[src/rtl/sseg_frame_if.sv]
// sseg_frame_if -- frame hand-off between a display source and sseg_scan.
//
//   frame_digits [23:0]  six BCD digits, [23:20] is position 0 (leftmost)
//   frame_dots   [5:0]   decimal-point mask, bit 5 is position 0, 1 = lit
//   frame_valid          source offers a frame
//   frame_ready          scanner can take a frame this cycle
//
// master: the frame source.  slave: the scanner.
interface sseg_frame_if;
  logic [23:0] frame_digits;
  logic [5:0]  frame_dots;
  logic        frame_valid;
  logic        frame_ready;

  modport master (
    output frame_digits,
    output frame_dots,
    output frame_valid,
    input  frame_ready
  );

  modport slave (
    input  frame_digits,
    input  frame_dots,
    input  frame_valid,
    output frame_ready
  );
endinterface

[src/rtl/sseg_scan.sv]
// sseg_scan -- six-position multiplexed seven-segment scanner.
//
// Holds each position for DIV clocks and walks digit_pos 0..5.  Frames are
// accepted into a one-entry pending buffer and promoted to the active buffer
// only on the 5->0 step, so a scan never mixes two frames.
//
//   clk        system clock, rising edge
//   rst        synchronous active-high reset
//   frm        frame hand-off (slave side of sseg_frame_if)
//   digit      {dot lit, BCD nibble} for the current position
//   digit_pos  current position 0..5
//   scan_wrap  one-cycle pulse in the first cycle of position 0
//   bcd_err    sticky: some accepted frame carried a nibble above 9
module sseg_scan #(
  parameter int unsigned DIV = 50000
) (
  input  logic         clk,
  input  logic         rst,
  sseg_frame_if.slave  frm,
  output logic [4:0]   digit,
  output logic [2:0]   digit_pos,
  output logic         scan_wrap,
  output logic         bcd_err
);

  localparam logic [15:0] PRESC_LAST = 16'(DIV - 1);

  logic [15:0] presc_q, presc_d;
  logic [2:0]  pos_q, pos_d;
  logic [4:0]  digit_q, digit_d;
  logic [23:0] act_dig_q, act_dig_d;
  logic [5:0]  act_dot_q, act_dot_d;
  logic [23:0] pend_dig_q, pend_dig_d;
  logic [5:0]  pend_dot_q, pend_dot_d;
  logic        pend_full_q, pend_full_d;
  logic        wrap_q, wrap_d;
  logic        err_q, err_d;

  logic        tick;
  logic        wrap_edge;
  logic        copy;
  logic        xfer;

  // Nibbles above 9 cannot be shown; they are stored as blank zeros.
  function automatic logic [23:0] bcd_clean(input logic [23:0] d);
    logic [23:0] r;
    for (int i = 0; i < 6; i++) begin
      r[i*4 +: 4] = (d[i*4 +: 4] > 4'd9) ? 4'd0 : d[i*4 +: 4];
    end
    return r;
  endfunction

  function automatic logic bcd_bad(input logic [23:0] d);
    logic b;
    b = 1'b0;
    for (int i = 0; i < 6; i++) begin
      b = b | (d[i*4 +: 4] > 4'd9);
    end
    return b;
  endfunction

  function automatic logic [4:0] pos_sel(input logic [23:0] dig,
                                         input logic [5:0]  dot,
                                         input logic [2:0]  p);
    logic [4:0] r;
    case (p)
      3'd0:    r = {dot[5], dig[23:20]};
      3'd1:    r = {dot[4], dig[19:16]};
      3'd2:    r = {dot[3], dig[15:12]};
      3'd3:    r = {dot[2], dig[11:8]};
      3'd4:    r = {dot[1], dig[7:4]};
      3'd5:    r = {dot[0], dig[3:0]};
      default: r = 5'b00000;
    endcase
    return r;
  endfunction

  always_comb begin
    tick      = (presc_q == PRESC_LAST);
    wrap_edge = tick && (pos_q == 3'd5);
    // copy needs a full pending buffer and xfer needs an empty one, so the
    // two never coincide; a frame taken on the wrap edge waits a full scan.
    copy      = wrap_edge && pend_full_q;
    xfer      = frm.frame_valid && !pend_full_q;

    presc_d = tick ? 16'd0 : presc_q + 16'd1;

    pos_d = pos_q;
    if (tick) begin
      pos_d = (pos_q == 3'd5) ? 3'd0 : pos_q + 3'd1;
    end

    act_dig_d = copy ? pend_dig_q : act_dig_q;
    act_dot_d = copy ? pend_dot_q : act_dot_q;

    pend_full_d = pend_full_q;
    if (copy) pend_full_d = 1'b0;
    if (xfer) pend_full_d = 1'b1;

    pend_dig_d = xfer ? bcd_clean(frm.frame_digits) : pend_dig_q;
    pend_dot_d = xfer ? frm.frame_dots : pend_dot_q;

    err_d = err_q | (xfer && bcd_bad(frm.frame_digits));

    // Look ahead to next-state buffer and position so digit and digit_pos
    // update together, including position 0 of a freshly promoted frame.
    digit_d = pos_sel(act_dig_d, act_dot_d, pos_d);
    wrap_d  = wrap_edge;
  end

  // ---- control and display registers ----
  always_ff @(posedge clk) begin
    if (rst) begin
      presc_q     <= 16'd0;
      pos_q       <= 3'd0;
      digit_q     <= 5'b00000;
      act_dig_q   <= 24'd0;
      act_dot_q   <= 6'd0;
      pend_full_q <= 1'b0;
      wrap_q      <= 1'b0;
      err_q       <= 1'b0;
    end else begin
      presc_q     <= presc_d;
      pos_q       <= pos_d;
      digit_q     <= digit_d;
      act_dig_q   <= act_dig_d;
      act_dot_q   <= act_dot_d;
      pend_full_q <= pend_full_d;
      wrap_q      <= wrap_d;
      err_q       <= err_d;
    end
  end

  // ---- pending payload (qualified by pend_full_q, so no reset) ----
  always_ff @(posedge clk) begin
    pend_dig_q <= pend_dig_d;
    pend_dot_q <= pend_dot_d;
  end

  assign frm.frame_ready = !pend_full_q;
  assign digit           = digit_q;
  assign digit_pos       = pos_q;
  assign scan_wrap       = wrap_q;
  assign bcd_err         = err_q;

endmodule

[src/flat_wrapper.sv]
// flat-port wrapper written by rule: the top's interface ports become plain ports
module sseg_scan_flat 
#(
  parameter int unsigned DIV = 50000
)
  (clk, rst, digit, digit_pos, scan_wrap, bcd_err, frm_frame_digits, frm_frame_dots, frm_frame_valid, frm_frame_ready);
  sseg_frame_if frm_i ();
  input  logic clk;
  input  logic rst;
  output logic [4:0] digit;
  output logic [2:0] digit_pos;
  output logic scan_wrap;
  output logic bcd_err;
  input wire logic [$bits(frm_i.frame_digits)-1:0] frm_frame_digits;
  input wire logic [$bits(frm_i.frame_dots)-1:0] frm_frame_dots;
  input wire logic [$bits(frm_i.frame_valid)-1:0] frm_frame_valid;
  output wire logic [$bits(frm_i.frame_ready)-1:0] frm_frame_ready;
  assign frm_i.frame_digits = frm_frame_digits;
  assign frm_i.frame_dots = frm_frame_dots;
  assign frm_i.frame_valid = frm_frame_valid;
  assign frm_frame_ready = frm_i.frame_ready;
  sseg_scan #(.DIV(DIV)) u_core (.clk(clk), .rst(rst), .frm(frm_i), .digit(digit), .digit_pos(digit_pos), .scan_wrap(scan_wrap), .bcd_err(bcd_err));
endmodule
[config.mk]
export PLATFORM = ihp-sg13g2
export DESIGN_NAME = sseg_scan_flat
export DESIGN_NICKNAME = d
export VERILOG_FILES = /design/src/rtl/sseg_frame_if.sv /design/src/rtl/sseg_scan.sv /design/src/flat_wrapper.sv
export SDC_FILE = /design/constraint.sdc
export NUM_CORES = 1
export LEC_CHECK = 0
export ABC_AREA = 0
export BUFFER_PORTS_ARGS = -buffer_cell sg13g2_buf_2
export CAP_MARGIN = 5
export CORE_AREA = 18 18 154 157
export DETAILED_ROUTE_END_ITERATION = 6
export DIE_AREA = 0 0 172 175
export HOLD_SLACK_MARGIN = 0.05
export PLACE_DENSITY_LB_ADDON = 0.2
export SYNTH_ARGS = -nofsm -noshare
export SYNTH_HDL_FRONTEND = slang
export SYNTH_SLANG_ARGS = --single-unit
export TNS_END_PERCENT = 50
[constraint.sdc]
create_clock -name clk -period 1.96 [get_ports clk]
set_input_delay 0.098 -clock clk [delete_from_list [all_inputs] [get_ports clk]]
set_output_delay 0.098 -clock clk [all_outputs]
set_load 0.03 [all_outputs]
# [Word level (Yosys, flattened, before mapping)]
# Index checks and enable logic that the tools add are counted.
[word_totals] ff_bits=87 inputBits=33 out_inout_bits=11
[op_classes] n_addsub=2 order_cmp=6 eq_ne=7 muxes=7 n_bitwise=6 n_reduce_logical=8
[op_table] op="5-bit one-hot mux with 6 select lines" count=1
[op_table] op="4-bit > comparator, second input constant" count=6
[op_table] op="24-bit 2-to-1 mux" count=1
[op_table] op="16-bit by 1-bit adder with 16-bit output, second input constant" count=1
[op_table] op="16-bit == test, second input constant" count=1
[op_table] op="3-bit == test, second input constant" count=3
[op_table] op="3-bit by 2-bit == test with 1-bit output, second input constant" count=2
[op_table] op="3-bit 2-to-1 mux" count=2
[op_table] op="6-bit 2-to-1 mux" count=1
[op_table] op="1-bit OR" count=6
[op_table] op="1-bit logical AND" count=4
[op_table] op="3-bit by 1-bit adder with 3-bit output, second input constant" count=1
[op_table] op="3-bit by 1-bit == test with 1-bit output, second input constant" count=1
[op_table] op="3-bit zero test" count=1
[op_table] op="1-bit 2-to-1 mux" count=2
[op_table] op="2-bit nonzero test" count=1
[op_table] op="2-bit OR reduction" count=1
[op_table] op="1-bit zero test" count=1

# [Longest topological paths before layout]
# Gate-level depths: netlist of run 1.
[depth] word_depth=8 depth_mapped=9 depth_no_buf=6

# [Worst setup path after synthesis of run 1]
# No wires, ideal clock.
[synth_timing] path_type="flip-flop to flip-flop" start="register u_core.presc_q[0]" end="register u_core.digit_q[2], in the netlist u_core.digit[2]" setup_time_ps=130 arrival_time_ps=1449 t_required_ps=1830 slack_ps=382 path_stages_with_launch=9 path_buffers=2 synth_period_minus_slack_ps=1578 path_cell_list="dfrbpq_1 and4_1 buf_8 nand4_1 nor4_2 buf_8 mux2_2 a22oi_1 a21oi_1"
[synth_between] elab_chain_len=5 elab_cells_between_ends=12 cone_classes="6 x eq/ne; 3 x mux; 3 x reduce/logical"
[synth_rtl] item="start, declared" line_no="sseg_scan.sv:28" source="logic [15:0] presc_q, presc_d;"
[synth_rtl] item="start signal, assigned" line_no="sseg_scan.sv:123" source="presc_q <= presc_d;"
[synth_rtl] item="16-bit == test (*)" line_no="sseg_scan.sv:79" source="tick = (presc_q == PRESC_LAST);"
[synth_rtl] item="parallel branches: the longest is 3 deep, another holds 3-bit 2-to-1 mux"
[synth_rtl] item="5-bit one-hot mux with 6 select lines (*)" line_no="sseg_scan.sv:66" source="case (p)"
[synth_rtl] item="end signal, assigned" line_no="sseg_scan.sv:125" source="digit_q <= digit_d;"
[synth_rtl] item="end, declared" line_no="sseg_scan.sv:30" source="logic [4:0] digit_q, digit_d;"
# Every way passes the cells marked *.
# A chain may end at the register's enable or synchronous reset.

# [Worst setup path in the final report of run 1]
[layout_timing] start="register u_core.presc_q[5]" end="register u_core.digit_q[0], in the netlist u_core.digit[0]"
# Same word-level chain as after synthesis.

==> out/metrics.cfg, run 1 <==
[floorplanning]
fp.dieH_um=175
core_area_mm2=0.01842
start_util_pct=39.50
dieArea_mm2=0.03010
rows=36
io_pins=44
die_w_um=172
tapCellCount=0

[synthesis]
synth_warnings=1
yosys.area.top_type=dfrbpq_1
syn-cell-area_mm2=0.007276
syn_inst=398
synth-seq-cells=87
yosys-top-cells-area=dfrbpq_1 59%, nand2_1 5.5%, o21ai_1 4.2%
avgSynthCellArea_um2=18.28
synth_top_area_share_pct=58.58
seq_area_frac_synth_pct=58.58
synthFlopType=dfrbpq_1
yosys.cell_types.count=26

[sta]
final-setup-viol-count=0
fin_skew_ns=0.005823
hold_violations=0
worstMarginPinSlew_ns=0.3481
setup-tns-final_ns=0
period_minus_slack_ns=1.685
whs_ns=0.2842
rsz0062_at_grt=false
fmax_mhz=593.5
max_slew_margin_pct=86.12
fin_crit_sh_pct=85.97
drv_fanout=1
drv_slew=0

[placed_design]
portBuffers=43
hpwl_um=9320
place_inst=537
place_congestion=0.4921

[critical_path]
end_kind=flip-flop
arrival_ns=1.89
cp_max_fo=8
r2r_setup_slack_ns=0.27
critPathKind=reg2reg
critPathLaunchType=flip-flop
ff2ff_path_depth=8
worstPathRequired_ns=2.17

[global_routing]
antenna_found_initial=0
grt_max_degree=17
grt_util_all_layers_pct=6.016
overflow=0
grt_pass1_wl_um=20300
grt_pass1_vias=3322

[layout]
fin_util_pct=51.68
layout_common_cells=87 x dfrbpq_1, 87 x tiehi, 55 x nand2_1, 47 x dlygate4sd3_1, 47 x buf_2
stdcell_count=610
regArea_mm2=0.004262
multi_input_area_mm2=0.002696
fillers=1043
antennaDiodeCount=0
area_growth_pct=30.85
final_nets=636
drive_gt1_share_pct=11.97

[cts]
path_clk_slew_ns=0.04
clock_path_buffers=2
clkLatencyLatePin_ns=0.34
cts_sinks=87
h-tree-depth=4
cts_buffers=17
cts_tree=done
cts_root_buf=buf_4

[hold_path]
hp-class=reg2reg
hold_depth=2

[outcome]
violations=max-fanout violations
status=finished, violations left

[drt]
ant_nets=0
routed_wl_um=12410
first_pass_iters=4
wl_per_cell_um=20.34
via_count=3092
vias_per_cell=5.069
drc_errors=0
drt_iter0_drc=115

[pwr]
finalPower_mw=3.801
powerDensity_mw_per_mm2=399.3
leakage_nw=606.2
ir_drop_uv=5092

[flow_run]
cap_violations=0

sequential cells by signal, summed over array words and instances, names as in the netlist:
signal and flops:
u_core.act_dig_q 24, u_core.pend_dig_q 24, u_core.presc_q 16, u_core.act_dot_q 6, u_core.pend_dot_q 6, u_core.digit 5
u_core.digit_pos 3, u_core.bcd_err 1, u_core.pend_full_q 1, u_core.scan_wrap 1
where the power goes:
group          internal [mW]  total (mW)  switching, mW
clock network          0.630        1.08          0.453
logic                  0.109       0.199         0.0905
registers               2.49        2.52         0.0285
routing by layer:
metal / track usage [%] / up-vias / wire, um
Metal1: - / 1746 / -
Metal2: 14.79 / 1307 / 7029
Metal3: 9.529 / 39 / 5162
Metal4: 0.2504 / 0 / 214
Metal5: 0 / - / 0
cells by family (layout without fill, tap and decap cells):
group,after synthesis,count (layout),share of synthesized area [%]
mux,21,21,5.387
buf+inv,40,166,4.265
xor+xnor,16,16,3.192
simple gates,154,154,18.23
flops,87,87,58.58
other cells,1,87,0.09976
compound gates,79,79,10.24
final cells by class:
class | instances | area share (%)
inverters | 21 | 1.201
multi-input cells | 270 | 28.32
tie cells | 87 | 6.632
clock inverters | 9 | 0.5146
flip-flops and latches | 87 | 44.77
repair buffers | 119 | 14.45
clock buffers | 17 | 4.117
cell usage after synthesis (2+ instances only):
cell type	count
buf_8	3
xor2_1	7
buf_1	14
a22oi_1	16
inv_1	21
nand4_1	6
a21oi_1	29
dfrbpq_1	87
mux2_2	6
nand2b_1	12
and2_1	7
mux2_1	15
nor2b_1	18
nor2_1	24
nand2_1	55
o21ai_1	34
nor4_2	3
and4_1	4
xnor2_1	9
nand3_1	12
or2_1	2
nor3_1	10
critical path, cell delays in order (launching register included):
cell,delay (ns)
dfrbpq_1,0.21
nor4_2,0.17
nand4_1,0.28
nor4_2,0.18
buf_2,0.17
buf_2,0.17
mux2_2,0.21
a22oi_1,0.09
a21oi_1,0.07
worst paths after layout:
kind	start	to
worst min register to register	u_core.pend_dig_q[18]	u_core.pend_dig_q[18]
worst max-delay path	u_core.presc_q[5]	u_core.digit[0]
worst min-delay path	u_core.pend_dig_q[18]	u_core.pend_dig_q[18]
worst max register to register	u_core.presc_q[5]	u_core.digit[0]
repair_timing:
action | in CTS | in global routing
endpoints found under the hold margin | 34 | 0
setup buffers | 0 | 0
resized for setup | 0 | 0
hold buffers | 47 | 0
metrics by stage:
stage	instance area, um2	worst slack (ns)
floorplan	7900	0.3816
global placement	8312	0.3115
detailed placement	8312	0.2925
CTS	9520	0.2828
global route	9520	0.1515
finish	9520	0.2750
Note: power is estimated with default switching activity, not from simulation.
==> run 2: changes to the inputs <==
SETUP_SLACK_MARGIN = 0.3   (was default)
==> run 2 against run 1 <==
  * The flow still finishes with violations (max-fanout violations)
  * Critical path depth unchanged
  * Non-clock buffer count rose by 3
  * Clock power about the same
  * Clock skew about the same
  * Worst hold slack lost 0.0010 ns
  * First-iteration DRC count down 8.7%
  * Cell area is 0.38% higher
  * Critical endpoint is now u_core.digit[4]
  * Largest power group unchanged
==> out/metrics.cfg, run 2 (synthesized netlist as in run 1, its figures left out) <==
[floorplanning]
dieArea_mm2=0.03010  ; unchanged
fp.dieH_um=175  ; unchanged
start_util_pct=39.50  ; unchanged
die_w_um=172  ; unchanged
tapCellCount=0  ; unchanged
rows=36  ; unchanged
io_pins=44  ; unchanged
core_area_mm2=0.01842  ; unchanged

[placed_design]
hpwl_um=9320  ; unchanged
portBuffers=43  ; unchanged
place_inst=537  ; unchanged
place_congestion=0.4921  ; unchanged

[pwr]
ir_drop_uv=5092  ; about the same
leakage_nw=604.7  ; -0.26%
powerDensity_mw_per_mm2=397.8  ; -0.38%

[critical_path]
crit_buf_inv=2  ; unchanged
ff2ff_path_depth=8  ; unchanged
rr_startpoint=u_core.presc_q[5]
end_kind=flip-flop
path_common_cell=nor4_2
critPathLaunchType=flip-flop
r2r_setup_slack_ns=0.37  ; +0.10 ns
critPathKind=reg2reg
reg2reg_to=u_core.digit[4]
crit_chain=nor4_2, nand4_1, nor4_2, buf_2, buf_1, mux2_2, a22oi_1, a21oi_1
crit_cells=8  ; unchanged
endpoint=u_core.digit[4]
arrival_ns=1.79  ; -0.10 ns
crit_slowest_cell=nand4_1
path_delay_family=simple AND/OR/NAND/NOR gates
worstPathRequired_ns=2.17  ; about the same
cp_max_fo=8  ; unchanged
critical_path.startpoint=u_core.presc_q[5]
critPathMaxStageDelay_ns=0.23  ; -0.05 ns

[cts]
cts_sinks=87  ; unchanged
clock_path_buffers=2  ; unchanged
path_clk_slew_ns=0.04  ; about the same
cts_root_buf=buf_4
clkLatencyLatePin_ns=0.34  ; about the same
cts_tree=done
h-tree-depth=4  ; unchanged
cts_buffers=17  ; unchanged

[sta]
fin_skew_ns=0.005793  ; -0.00002947 ns
setup-tns-final_ns=0  ; unchanged
max_slew_margin_pct=86.11  ; about the same
fin_crit_sh_pct=81.02  ; -5.0 points
hold_violations=0  ; unchanged
worstMarginPinSlew_ns=0.3483  ; +0.0001068 ns
rsz0062_at_grt=true
drv_slew=0  ; unchanged
fmax_mhz=629.7  ; +6.1%
final-setup-viol-count=0  ; unchanged
drv_fanout=1  ; unchanged
period_minus_slack_ns=1.588  ; -0.09705 ns

[drt]
first_pass_iters=4  ; unchanged
routed_wl_um=12450  ; +0.32%
drt-metal2-wl_um=7044  ; +0.21%
wl_per_cell_um=20.30  ; -0.17%
vias_per_cell=5.026  ; -0.84%
drc_errors=0  ; unchanged
drt_iter0_drc=105  ; -8.7%
via_count=3081  ; -0.36%
ant_nets=0  ; unchanged
wl_metal4_um=217  ; +1.4%
wl_metal3_um=5184  ; +0.43%

[outcome]
violations=max-fanout violations
status=finished, violations left

[global_routing]
use_metal2_pct=14.79  ; unchanged
grt_pass1_wl_um=20300  ; unchanged
grt_max_degree=17  ; unchanged
antenna_found_initial=0  ; unchanged
overflow=0  ; unchanged
busiest_layer=Metal2
use_metal3_pct=9.529  ; unchanged
grt_pass1_vias=3322  ; unchanged
grt_util_all_layers_pct=6.016  ; unchanged
grt_util_metal4_pct=0.2504  ; unchanged

[layout]
layout_common_cells=87 x tiehi, 86 x dfrbpq_1, 55 x nand2_1, 49 x buf_2, 47 x dlygate4sd3_1
multi_input_area_mm2=0.002698  ; about the same
antennaDiodeCount=0  ; unchanged
fillers=1042  ; -0.096%
final_nets=639  ; +0.47%
stdcell_count=613  ; +0.49%
drive_gt1_share_pct=12.72  ; +0.76 points
fin_util_pct=51.88  ; +0.20 points
largestRegisters=u_core.act_dig_q: 24 flops, u_core.pend_dig_q: 24 flops, u_core.presc_q: 16 flops
regArea_mm2=0.004264  ; about the same
area_growth_pct=31.35
final_common_cell=tiehi

[hold_path]
min_from=u_core.presc_q[0]
hp-class=reg2reg

[flow_run]
cap_violations=0  ; unchanged

==> run 2: cell types whose count changed in the layout (fill, tap and decap cells not counted) <==
cell      previous run  this run
buf_2               47        49
dfrbpq_2             0         1
or2_2                0         1
dfrbpq_1            87        86
or2_1                2         1
buf_4                1         2
==> run 2: worst min path at each step <==
stage	slack (ns)	endpoint	cells after the start
CTS	0.28	u_core.pend_dig_q[12]	4
global route	0.27	u_core.pend_dig_q[12]	4
global placement	0.27	u_core.pend_dig_q[20]	3
detailed placement	0.27	u_core.pend_dig_q[20]	3
floorplan	0.20	u_core.pend_dig_q[0]	2
finish	0.28	u_core.presc_q[0]	1
==> run 2: final cells by class <==
cell class	count	area share, %
tie cells	87	6.607
clock inverters	9	0.5126
repair buffers	122	14.73
multi-input cells	270	28.23
clock buffers	17	4.101
flip-flops and latches	87	44.62
inverters	21	1.196
==> run 2: metrics by stage <==
step | hold WS [ns] | power (mW) | area, um2 | setup WS (ns)
finish | 0.2832 | 3.801 | 9556 | 0.3720
global route | 0.2728 | 3.940 | 9556 | 0.2674
detailed placement | 0.2691 | 2.687 | 8312 | 0.2925
CTS | 0.2759 | 3.837 | 9520 | 0.3012
global placement | 0.2661 | 2.682 | 8312 | 0.3115
floorplan | 0.1968 | 2.622 | 7900 | 0.3816
==> run 2: timing repair <==
action,in CTS,in global routing
pin swaps,1,2
setup buffers,0,3
hold buffers,47,0
resized for setup,0,5
hold endpoints to repair,34,0
setup endpoints to repair,4,24
==> run 2: worst register-to-register path, stage delays in order, from the launching register on <==
cell	delay [ns]
dfrbpq_1	0.21
nor4_2	0.17
nand4_1	0.23
nor4_2	0.17
buf_2	0.16
buf_1	0.14
mux2_2	0.20
a22oi_1	0.10
a21oi_1	0.08
==> run 2: per-layer routing <==
layer,vias to the layer above,share of wire (%)
Metal5,-,0
Metal4,0,1.7
Metal3,33,42
Metal2,1296,57
Metal1,1752,-
==> run 2: where the power goes <==
group | switching (mW) | internal, mW
Sequential | 0.0286 | 2.49
Combinational | 0.0907 | 0.109
Clock | 0.452 | 0.630
==> run 3: changes to the inputs <==
clock period = 1.5 ns   (was 1.96 ns; I/O delays follow)
==> run 3 against run 2 <==
  * The flow still finishes with violations (max-fanout violations)
  * Power increased by 31%
  * Clock power up 31%
  * Clock skew up 0.00079 ns
  * Sequential power rose by 31%
  * Critical path type unchanged
  * Critical endpoint is now u_core.digit[0]
  * Maximum frequency up 7.1%
  * Clock-buffer cell count unchanged
  * Via count grew 5.1%
  * Final cell count is 3.4% higher
==> out/metrics.cfg, run 3 (synthesized netlist as in run 1, its figures left out) <==
[critical_path]
cp_max_fo=8  ; unchanged
path_delay_family=simple AND/OR/NAND/NOR gates
critPathLaunchType=flip-flop
arrival_ns=1.69  ; -0.10 ns
critPathMaxStageDelay_ns=0.22  ; about the same
crit_slowest_cell=nor4_2
critPathKind=reg2reg
end_kind=flip-flop
ff2ff_path_depth=8  ; unchanged
worstPathRequired_ns=1.70  ; -0.47 ns
crit_cells=8  ; unchanged
crit_chain=nor4_2, nand4_1, nor4_2, buf_8, buf_8, mux2_2, a22oi_1, a21oi_1
crit_buf_inv=2  ; unchanged

[cts]
cts_sinks=87  ; unchanged
clock_path_buffers=2  ; unchanged
cts_tree=done
cts_root_buf=buf_4
clkLatencyLatePin_ns=0.34  ; about the same
path_clk_slew_ns=0.04  ; about the same
cts_buffers=17  ; unchanged
h-tree-depth=4  ; unchanged

[pwr]
powerDensity_mw_per_mm2=494.2  ; +24%
finalPower_mw=4.971  ; +31%
combPwrFrac_pct=5.3  ; about the same
ir_drop_uv=10810  ; +110%
power_frac_clock_pct=28.4  ; about the same
leakage_nw=580.5  ; -4.0%
p_int_mw=4.220  ; +31%
swShare_pct=15.11  ; +0.074 points
seqPwrFrac_pct=66.2  ; about the same
power.net_switching_mw=0.7512  ; +31%

[floorplanning]
core_area_mm2=0.01842  ; unchanged
die_w_um=172  ; unchanged
io_pins=44  ; unchanged
fp.dieH_um=175  ; unchanged
tapCellCount=0  ; unchanged
rows=36  ; unchanged
dieArea_mm2=0.03010  ; unchanged
start_util_pct=39.50  ; unchanged

[hold_path]
hp-class=in2reg
hold_depth=4  ; +3

[global_routing]
overflow=0  ; unchanged
busiest_layer=Metal2
grt_util_metal4_pct=0  ; -0.25 points
use_metal2_pct=14.67  ; -0.12 points
grt_pass1_vias=3358  ; +1.1%
use_metal3_pct=9.482  ; -0.047 points
grt_util_all_layers_pct=5.921  ; -0.095 points
grt_max_degree=17  ; unchanged
grt_pass1_wl_um=20200  ; -0.50%
antenna_found_initial=0  ; unchanged

[sta]
drv_fanout=1  ; unchanged
rsz0062_at_grt=true
max_slew_margin_pct=87.51  ; +1.4 points
drv_slew=0  ; unchanged
whs_ns=0.2740  ; -0.009127 ns
fmax_mhz=674.7  ; +7.1%
final-setup-viol-count=0  ; unchanged
hold_violations=0  ; unchanged
fin_skew_ns=0.006583  ; +0.0007892 ns
period_minus_slack_ns=1.482  ; -0.1059 ns
fin_crit_sh_pct=98.80  ; +18 points
fin_ws_ns=0.01793  ; -0.3541 ns
worstMarginPinSlew_ns=0.3132  ; -0.03501 ns

[drt]
via_count=3237  ; +5.1%
drt_iter0_drc=139  ; +32%
first_pass_iters=4  ; unchanged
drc_errors=0  ; unchanged
routed_wl_um=12740  ; +2.4%
vias_per_cell=5.106  ; +1.6%
ant_nets=0  ; unchanged
wl_per_cell_um=20.10  ; -1.0%

[layout]
drive_gt1_share_pct=21.92  ; +9.2 points
final_nets=660  ; +3.3%
fillers=1031  ; -1.1%
area_growth_pct=38.25
final_area_mm2=0.01006  ; +5.3%
final_common_cell=tiehi
layout_common_cells=87 x tiehi, 83 x dfrbpq_1, 51 x buf_2, 42 x dlygate4sd3_1, 39 x buf_1
regArea_mm2=0.004269  ; +0.13%
antennaDiodeCount=0  ; unchanged
fin_util_pct=54.61  ; +2.7 points
largestRegisters=u_core.act_dig_q: 24 flops, u_core.pend_dig_q: 24 flops, u_core.presc_q: 16 flops
multi_input_area_mm2=0.002890  ; +7.1%

[placed_design]
place_congestion=0.4968  ; +0.96%
place_ws_ns=-0.004340  ; -0.2968 ns
portBuffers=43  ; unchanged
hpwl_um=9394  ; +0.79%
placed_area_mm2=0.008457  ; +1.7%

[outcome]
violations=max-fanout violations
status=finished, violations left

[flow_run]
cap_violations=0  ; unchanged

==> run 3: worst paths after layout <==
check	end	from	slack (ns)
hold / removal	u_core.pend_dig_q[4]	frm_frame_digits[4]	0.27
setup / recovery	u_core.digit[0]	u_core.presc_q[7]	0.02
setup reg to reg	u_core.digit[0]	u_core.presc_q[7]	0.02
hold reg to reg	u_core.pend_dig_q[17]	u_core.pend_dig_q[17]	0.28
==> run 3: what timing repair did <==
item	4_1_cts	5_1_grt
hold buffers	42	0
setup buffers	12	7
pin swaps	10	29
endpoints found under the hold margin	36	0
resized for setup	13	52
endpoints found under the setup margin	51	52
==> run 3: cell type report <==
class / instances / area share (%)
repair buffers: 143 / 17.03
clock inverters: 9 / 0.4870
flip-flops and latches: 87 / 42.44
clock buffers: 17 / 3.896
tie cells: 87 / 6.277
multi-input cells: 270 / 28.73
inverters: 21 / 1.136
==> run 3: stage by stage <==
stage	setup TNS [ns]	instances
after floorplan	0	484
after global placement	0	547
after detailed placement	-0.004340	547
after CTS	0	627
after global routing	-0.2496	634
final	0	634
==> run 3: worst reg2reg max path: stages (launching register included) <==
cell and delay, ns:
dfrbpq_1 0.19, nor4_2 0.16, nand4_1 0.20, nor4_2 0.22, buf_8 0.14, buf_8 0.09
mux2_2 0.18, a22oi_1 0.09, a21oi_1 0.08
==> run 3: layer usage <==
layer   wire length (um)  vias to the layer above  share of wire (%)
Metal1                 -                     1800                  -
Metal2              7091                     1394                 56
Metal3              5487                       43                 43
Metal4               164                        0                1.3
Metal5                 0                        -                  0
==> run 3: power by group through the flow <==
| stage | sequential, mW | clock [mW] | combinational (mW) |
|---|---|---|---|
| 4_1_cts | 3.29 | 1.46 | 0.255 |
| 3_3_place_gp | 3.33 | 0 | 0.180 |
| 3_5_place_dp | 3.33 | 0 | 0.184 |
| 6_report | 3.29 | 1.41 | 0.265 |
| 2_1_floorplan | 3.32 | 0 | 0.115 |
| 5_1_grt | 3.30 | 1.56 | 0.296 |
